`config.mk`:
```
export PLATFORM = ihp-sg13g2
export DESIGN_NAME = vga_scope_display
export DESIGN_NICKNAME = d
export VERILOG_FILES = /design/src/rtl/vga_scope_display.sv
export SDC_FILE = /design/constraint.sdc
export NUM_CORES = 1
export LEC_CHECK = 0
export ABC_AREA = 0
export BUFFER_PORTS_ARGS = -buffer_cell sg13g2_buf_4
export CORE_UTILIZATION = 45
export CTS_CLUSTER_DIAMETER = 120
export CTS_CLUSTER_SIZE = 5
export DETAILED_ROUTE_END_ITERATION = 12
export PLACE_DENSITY = 0.79
export SETUP_SLACK_MARGIN = 0.5
export SYNTH_ARGS = -nofsm -noshare
export SYNTH_HDL_FRONTEND = slang
export SYNTH_SLANG_ARGS = --single-unit
```
`constraint.sdc`:
```
create_clock -name clk50 -period 1.2 [get_ports clk50]
set_clock_uncertainty 0.15 [all_clocks]
set_input_delay 0.12 -clock clk50 [delete_from_list [all_inputs] [get_ports clk50]]
set_output_delay 0.12 -clock clk50 [all_outputs]
set_load 0.01 [all_outputs]
```
`src/rtl/vga_scope_display.sv`:
```
// Pipelined VGA raster engine: timing generator, N X/Y cursors, waveform overlay and grid.
// Define VGA_SCOPE_GRID_EN to draw the grid and border; otherwise those pixels stay black.
module vga_scope_display #(
  parameter int   H_ACTIVE   = 800,
  parameter int   H_FP       = 56,
  parameter int   H_SYNC     = 120,
  parameter int   H_BP       = 64,
  parameter int   V_ACTIVE   = 600,
  parameter int   V_FP       = 37,
  parameter int   V_SYNC     = 6,
  parameter int   V_BP       = 23,
  parameter logic HS_POL     = 1'b1,
  parameter logic VS_POL     = 1'b1,
  parameter int   CW         = 11,
  parameter int   NCUR       = 2,
  parameter int   COLOR_W    = 8,
  parameter int   GRID_PITCH = 50
) (
  input  logic                 clk50,
  input  logic                 rst,
  input  logic                 cursor_x_en,
  input  logic                 cursor_y_en,
  input  logic [NCUR*CW-1:0]   cursor_x,
  input  logic [NCUR*CW-1:0]   cursor_y,
  output logic [CW-1:0]        pix_x,
  output logic [CW-1:0]        pix_y,
  input  logic                 wave_hit,
  output logic                 frame_start,
  output logic                 hsync_out,
  output logic                 vsync_out,
  output logic [COLOR_W-1:0]   red_out,
  output logic [COLOR_W-1:0]   green_out,
  output logic [COLOR_W-1:0]   blue_out
);

  localparam int H_TOTAL = H_ACTIVE + H_FP + H_SYNC + H_BP;
  localparam int V_TOTAL = V_ACTIVE + V_FP + V_SYNC + V_BP;

  localparam logic [CW-1:0] H_LAST = CW'(H_TOTAL - 1);
  localparam logic [CW-1:0] V_LAST = CW'(V_TOTAL - 1);
  localparam logic [CW-1:0] H_ACT  = CW'(H_ACTIVE);
  localparam logic [CW-1:0] V_ACT  = CW'(V_ACTIVE);
  localparam logic [CW-1:0] H_EDGE = CW'(H_ACTIVE - 1);
  localparam logic [CW-1:0] V_EDGE = CW'(V_ACTIVE - 1);
  localparam logic [CW-1:0] HS_BEG = CW'(H_ACTIVE + H_FP);
  localparam logic [CW-1:0] HS_END = CW'(H_ACTIVE + H_FP + H_SYNC);
  localparam logic [CW-1:0] VS_BEG = CW'(V_ACTIVE + V_FP);
  localparam logic [CW-1:0] VS_END = CW'(V_ACTIVE + V_FP + V_SYNC);

  // 0x40 on an 8-bit channel, i.e. the second MSB set, at any channel width
  function automatic logic [COLOR_W-1:0] grey_level();
    logic [COLOR_W-1:0] g;
    g = '0;
    g[COLOR_W-2] = 1'b1;
    return g;
  endfunction

  logic [CW-1:0]      h_cnt_p0, v_cnt_p0;
  logic               h_wrap_p0, v_wrap_p0;
  logic               vld_p0, hs_p0, vs_p0, cur_hit_p0, grid_hit_p0;
  logic               sh_x_en, sh_y_en;
  logic [NCUR*CW-1:0] sh_x, sh_y;
  logic               vld_p1, hs_p1, vs_p1, cur_p1, grid_p1;
  logic [COLOR_W-1:0] red_p1, green_p1, blue_p1;

  // ---- stage 0: raster counters, cursor shadow, per-pixel hit decode ----
  assign h_wrap_p0 = (h_cnt_p0 == H_LAST);
  assign v_wrap_p0 = (v_cnt_p0 == V_LAST);

  always_ff @(posedge clk50) begin
    if (rst) begin
      h_cnt_p0 <= '0;
      v_cnt_p0 <= '0;
    end else if (h_wrap_p0) begin
      h_cnt_p0 <= '0;
      v_cnt_p0 <= v_wrap_p0 ? '0 : v_cnt_p0 + 1'b1;
    end else begin
      h_cnt_p0 <= h_cnt_p0 + 1'b1;
    end
  end

  // Cursors only move at the start of vblank so a frame is never drawn half old, half new
  always_ff @(posedge clk50) begin
    if (rst) begin
      sh_x_en <= 1'b0;
      sh_y_en <= 1'b0;
      sh_x    <= '0;
      sh_y    <= '0;
    end else if (h_cnt_p0 == '0 && v_cnt_p0 == V_ACT) begin
      sh_x_en <= cursor_x_en;
      sh_y_en <= cursor_y_en;
      sh_x    <= cursor_x;
      sh_y    <= cursor_y;
    end
  end

  assign pix_x       = h_cnt_p0;
  assign pix_y       = v_cnt_p0;
  assign frame_start = !rst && h_cnt_p0 == '0 && v_cnt_p0 == '0;
  assign vld_p0      = (h_cnt_p0 < H_ACT) && (v_cnt_p0 < V_ACT);
  assign hs_p0       = (h_cnt_p0 >= HS_BEG && h_cnt_p0 < HS_END) ? HS_POL : ~HS_POL;
  assign vs_p0       = (v_cnt_p0 >= VS_BEG && v_cnt_p0 < VS_END) ? VS_POL : ~VS_POL;

  always_comb begin
    cur_hit_p0 = 1'b0;
    for (int i = 0; i < NCUR; i++) begin
      if (sh_x_en && h_cnt_p0 < H_ACT && h_cnt_p0 == sh_x[i*CW +: CW]) cur_hit_p0 = 1'b1;
      if (sh_y_en && v_cnt_p0 < V_ACT && v_cnt_p0 == sh_y[i*CW +: CW]) cur_hit_p0 = 1'b1;
    end
  end

`ifdef VGA_SCOPE_GRID_EN
  localparam int GW = (GRID_PITCH > 1) ? $clog2(GRID_PITCH) : 1;
  localparam logic [GW-1:0] G_LAST = GW'(GRID_PITCH - 1);

  logic [GW-1:0] h_grid_p0, v_grid_p0;

  // Phase counters track position within the grid pitch without a divider
  always_ff @(posedge clk50) begin
    if (rst) begin
      h_grid_p0 <= '0;
      v_grid_p0 <= '0;
    end else if (h_wrap_p0) begin
      h_grid_p0 <= '0;
      if (v_wrap_p0 || v_grid_p0 == G_LAST) v_grid_p0 <= '0;
      else v_grid_p0 <= v_grid_p0 + 1'b1;
    end else begin
      h_grid_p0 <= (h_grid_p0 == G_LAST) ? '0 : h_grid_p0 + 1'b1;
    end
  end

  assign grid_hit_p0 = (h_grid_p0 == '0) || (v_grid_p0 == '0) ||
                       (h_cnt_p0 == H_EDGE) || (v_cnt_p0 == V_EDGE);
`else
  assign grid_hit_p0 = 1'b0;
`endif

  // ---- stage 1: registered decode, merged with the returning wave_hit ----
  always_ff @(posedge clk50) begin
    if (rst) begin
      vld_p1  <= 1'b0;
      hs_p1   <= ~HS_POL;
      vs_p1   <= ~VS_POL;
      cur_p1  <= 1'b0;
      grid_p1 <= 1'b0;
    end else begin
      vld_p1  <= vld_p0;
      hs_p1   <= hs_p0;
      vs_p1   <= vs_p0;
      cur_p1  <= cur_hit_p0;
      grid_p1 <= grid_hit_p0;
    end
  end

  always_comb begin
    red_p1   = '0;
    green_p1 = '0;
    blue_p1  = '0;
    if (vld_p1) begin
      if (cur_p1) begin
        red_p1   = '1;
        green_p1 = '1;
      end else if (wave_hit) begin
        green_p1 = '1;
      end else if (grid_p1) begin
        red_p1   = grey_level();
        green_p1 = grey_level();
        blue_p1  = grey_level();
      end
    end
  end

  // ---- stage 2: output registers, syncs and colour leave together ----
  always_ff @(posedge clk50) begin
    if (rst) begin
      red_out   <= '0;
      green_out <= '0;
      blue_out  <= '0;
      hsync_out <= ~HS_POL;
      vsync_out <= ~VS_POL;
    end else begin
      red_out   <= red_p1;
      green_out <= green_p1;
      blue_out  <= blue_p1;
      hsync_out <= hs_p1;
      vsync_out <= vs_p1;
    end
  end

endmodule

```
==> results of run 1 <==
per-stage QoR:
step / power (µW) / utilization (%)
after CTS: 5670 / 77.0
after detailed placement: 3720 / 60.0
final: 5810 / 82.4
after global placement: 3710 / 60.0
after floorplan: 3590 / -
after global routing: 5940 / 82.4
final timing paths:
check	start	to	slack [ps]	cells after the start
max reg2reg	pix_x[2]	sh_x_en	-360	9
min	rst	pix_y[7]	-50	4
max	pix_x[2]	frame_start	-400	6
min reg2reg	vs_p1	vsync_out	120	1
state kept, by name, indices dropped and copies added (netlist names):
signal and flops:
pix_x 11, green_out 1, sh_x_en 1, vsync_out 1, sh_y 22, vs_p1 1, pix_y 11, vld_p1 1
hs_p1 1, hsync_out 1, cur_p1 1, sh_y_en 1, sh_x 22, red_out 1
tightest hold or removal path: stages:
cell and delay, ps:
buf_4 100, a21oi_2 50, a21oi_2 80, nor2_1 50
metal layers:
| layer | vias up | GRT usage [%] | wire (µm) |
|---|---|---|---|
| Metal1 | 2031 | - | - |
| Metal3 | 302 | 14.4 | 9220 |
| Metal5 | - | 0.0948 | 48 |
| Metal4 | 7 | 1.24 | 2490 |
| Metal2 | 2139 | 28.0 | 12300 |
logic make-up (layout without fill, tap and decap cells):
logic type	after synthesis	count (layout)
AND/OR/NAND/NOR	187	187
XOR/XNOR	63	63
other	2	84
multiplexers	2	2
AO/OA/AOI/OAI	60	60
buffers and inverters	62	281
flip-flops	76	76
area by class of cell:
type	instances	area share, %
clock buffer	27	3.55
clock inverter	4	0.166
inverter	10	0.416
multi-input combinational	312	28.8
sequential	76	28.8
tie	84	4.66
timing repair buffer	240	33.6
power groups by stage:
stage	sequential [µW]	clock (µW)	combinational [µW]
floorplan	3490	0	100
global placement	3480	0	232
detailed placement	3480	0	236
CTS	3450	1840	379
global route	3450	2020	479
finish	3450	1900	454
repair_timing:
| item | in CTS | in global routing |
|---|---|---|
| pin swaps | 60 | 50 |
| setup buffers | 13 | 13 |
| gates resized for setup | 198 | 121 |
| setup endpoints to repair | 112 | 113 |
| endpoints found under the hold margin | 69 | 16 |
cell usage after synthesis:
cell / count
a22oi_1: 3
buf_2: 8
tiehi: 1
and2_1: 3
and4_1: 4
and3_1: 1
dfrbpq_1: 76
inv_1: 10
nand2b_1: 1
nor3_2: 2
nand3_1: 6
a21oi_1: 50
nor2_1: 32
buf_4: 5
tielo: 1
nand4_1: 12
buf_8: 6
o21ai_1: 6
nor4_1: 8
or3_1: 1
buf_1: 33
xnor2_1: 51
mux2_1: 2
a21o_1: 1
nand2_1: 101
nor2b_1: 5
nor3_1: 8
or2_1: 3
xor2_1: 12
==> impl_metrics.ini, run 1 <==
[clock_tree]
cts_tree = done
insertion_delay_ps = 340
htree_levels = 4
clk_pin_slew_ps = 40
cts_hold_buffers = 47
cts_root_buffer = buf_4
cts_buffer_depth = 2
cts_made_buffers = 17
numClockSinks = 76

[power]
p_switching_uw = 995
ir_worst_vdd_mv = 4.17
power_frac_clock_pct = 32.8
power_density_nw_per_um2 = 444
combPwrFrac_pct = 7.8
power.share.sequential_pct = 59.4
swShare_pct = 17.1
cell_internal_pwr_uw = 4810
cellLeakagePower_uw = 0.354

[detailed_routing]
routed_via_density = 5.95
wl_per_cell_um = 32.0
ant_nets = 0
first_pass_iters = 5
finalWirelength_mm = 24.1
vias = 4479
drc = 0
drtIter0Drc = 492

[worst_setup_path]
critPathCaptureType = output pin
slowest_stage = dfrbpq_2
crit_type = reg -> out
max_stage_delay_ps = 220
worst-path-buf-inv = 3
worstPathArrival_ps = 1330
crit_family = simple AND/OR/NAND/NOR gates
cp_cell_sequence = nor4_2, and4_1, buf_2, buf_1, and4_1, buf_4
worstPathRequired_ps = 930
start_kind = flop
crit_path_frequent_cell = and4_1
cp_max_fo = 3

[synth]
yosysWarnings = 1
synth.area.mux_share_pct = 0.493
ys_types = 29
synth_comb_area_leader = simple AND/OR/NAND/NOR gates
avgSynthCellArea_um2 = 16.3
syn_inst = 452
yosysSeqAreaShare_pct = 50.6
synth_compound_area_share_pct = 7.52
synthXorXnorAreaFrac_pct = 12.4
ys_seq_elements = 76
yosys.area_share.simple_pct = 20.9
syn-cell-area_um2 = 7360
synth_area_leader_cell = dfrbpq_1
synth_top_area_share_pct = 50.6
yosys-top-cells-area = dfrbpq_1 (51%), xnor2_1 (10%), nand2_1 (10%)

[placement]
dp.cells = 649
dpl_cell_area_um2 = 9530
portBuffers = 89
dpl.hpwl_mm = 12.1
place.gp.congestion = 0.508
pre_cts_slack_ps = -208

[floorplanning]
die_h_um = 163
io_pins = 98
start_util_pct = 46.4
die_area_um2 = 26500
rows = 33
tap_cells = 0
die_x_um = 163
design.core.area_um2 = 15900

[sta]
rsz0062_at_grt = yes
setup_slack_ps = -405
fin_hold_ws_ps = -47.7
period_needed_ps = 1600
slew_violations = 0
final_hold_viol_count = 10
slew_headroom_pct = 89.7
fmax_mhz = 623
tightest_slew_ps = 259
fin_tns_setup_ps = -18780
setup_viol = 67
timing.final.crit_share_pct = 134
drv_fanout = 1

[cells_and_area]
final_common_cell = nand2_2
area_delta_synth_final_pct = 77.8
layout_common_cells = nand2_2 (94), buf_8 (80), tiehi (76)
multi_input_area_um2 = 3770
layout-drive-gt1-share_pct = 47.9
postLayoutCellArea_um2 = 13100
diodes = 0
nNetsFinal = 790
finalNonFillerCells = 753
nFillCells = 441
seq_area_um2 = 3770

[global_route]
grt_usage_pct = 10.5
grt_remaining_overflow = 0
antenna_found_initial = 0
grt_max_degree = 17
grt_pass1_vias = 4262
grt_pass1_wl_mm = 30.8

[run_status]
violations = hold timing, fanout limit, setup timing
status = finished, violations left

[run]
cap_violations = 0

[worst_hold_path]
hold_path.class = in -> reg
No activity file was read; power rests on OpenSTA's default activity.
==> inputs of run 2 (changes only) <==
--- a/config.mk
+++ b/config.mk
@@ -13,6 +13,7 @@
 export DETAILED_ROUTE_END_ITERATION = 12
 export PLACE_DENSITY = 0.79
 export SETUP_SLACK_MARGIN = 0.5
+export SKIP_LAST_GASP = 1
 export SYNTH_ARGS = -nofsm -noshare
 export SYNTH_HDL_FRONTEND = slang
 export SYNTH_SLANG_ARGS = --single-unit
==> impl_metrics.ini, run 2 (synthesis gave the netlist of run 1 again) <==
[power]
ir_worst_vdd_mv = 6.80
cellLeakagePower_uw = 0.344
power_density_nw_per_um2 = 440

[run_status]
status = finished, violations left
violations = hold timing, fanout limit, setup timing

[floorplanning]
die_area_um2 = 26500
io_pins = 98
start_util_pct = 46.4
die_h_um = 163
rows = 33
tap_cells = 0
die_x_um = 163
design.core.area_um2 = 15900

[cells_and_area]
layout_common_cells = nand2_2 (92), tiehi (76), buf_8 (73)
finalNonFillerCells = 761
layout-drive-gt1-share_pct = 47.3
area_delta_synth_final_pct = 78.7
diodes = 0
final_common_cell = nand2_2
reg_top3 = sh_x (22), sh_y (22)
nNetsFinal = 798

[sta]
rsz0062_at_grt = yes
tightest_slew_ps = 307
period_needed_ps = 1630
drv_fanout = 1
slew_headroom_pct = 87.7
setup_viol = 67
setup_slack_ps = -434
slew_violations = 0
timing.final.crit_share_pct = 136
final_hold_viol_count = 6
fmax_mhz = 612
fin_hold_ws_ps = -8.08

[worst_setup_path]
worstPathArrival_ps = 1690
crit_type = reg -> reg
worstReg2RegStart = pix_y[8]
critPathCaptureType = flop
worstSetupStartpoint = pix_y[8]
cp_max_fo = 8
start_kind = flop
worstPathRequired_ps = 1260

[detailed_routing]
first_pass_iters = 4
ant_nets = 0
finalWirelength_mm = 24.8
drc = 0
wl_per_cell_um = 32.6
vias = 4566
drtIter0Drc = 409
routed_via_density = 6.00

[run]
cap_violations = 0

[placement]
dpl.hpwl_mm = 12.1
portBuffers = 89
pre_cts_slack_ps = -208
place.gp.congestion = 0.508
dp.cells = 649

[clock_tree]
cts_made_buffers = 17
htree_levels = 4
insertion_delay_ps = 340
cts_tree = done
clk_pin_slew_ps = 40
cts_buffer_depth = 2
cts_root_buffer = buf_4
cts_hold_buffers = 47
numClockSinks = 76

[worst_hold_path]
hp-start = rst
hold_path.class = in -> reg

[global_route]
grt_pass1_wl_mm = 30.1
grt_pass1_vias = 4156
grt_remaining_overflow = 0
grt_max_degree = 17
grt_usage_pct = 10.3
antenna_found_initial = 0
-- run 2: per-stage QoR --
stage          hold WS (ps)  utilization [%]  cell area [µm²]  power (µW)  TNS (ps)
3_5_place_dp            104             60.0             9530        3720     -9990
6_report              -8.08             82.9            13200        5780    -22560
2_1_floorplan          75.8                -             8170        3590     -4010
4_1_cts               -77.6             75.6            12000        5660    -10900
3_3_place_gp           98.9             60.0             9530        3710     -8400
5_1_grt               -34.4             82.9            13200        5900    -27180
-- run 2: path summary, 6_finish.rpt --
kind | cells after the start | to | slack, ps
setup / recovery | 9 | sh_x[13] | -430
hold / removal | 3 | sh_y[13] | -8
setup reg to reg | 9 | sh_x[13] | -430
hold reg to reg | 1 | vsync_out | 110
-- run 2: power by group --
| group | switching [µW] | internal, µW | total (µW) |
|---|---|---|---|
| Clock | 783 | 1110 | 1890 |
| Sequential | 9.50 | 3440 | 3450 |
| Combinational | 191 | 248 | 439 |
-- run 2: metal layers --
layer,GRT usage (%),share of wire (%),vias to the layer above,wire length (µm)
Metal4,0.674,10,2,2550
Metal2,28.8,52,2179,13000
Metal3,13.7,37,345,9260
Metal1,-,-,2040,-
Metal5,0.0135,0.0040,-,1
-- run 2: final cells by class --
class | count | area (µm²)
repair buffers | 248 | 4490
flip-flops and latches | 76 | 3770
multi-input cells | 312 | 3740
fillers | 462 | 2720
tie cells | 84 | 610
clock buffers | 27 | 464
inverters | 10 | 54.4
clock inverters | 4 | 21.8
-- run 2: worst max-delay path, cell delays in order (launching register included) --
cell and delay (ps):
dfrbpq_2 190, nand2b_1 160, nor4_2 210, buf_1 150, nand3_1 180, buf_8 170, buf_16 90, buf_16 70
nand2_1 60, a21oi_2 80
-- run 2: what timing repair did --
item	4_1_cts	5_1_grt
gates resized for setup	175	132
pin swaps	59	40
setup buffers	13	21
hold endpoints to repair	69	17
endpoints found under the setup margin	112	112
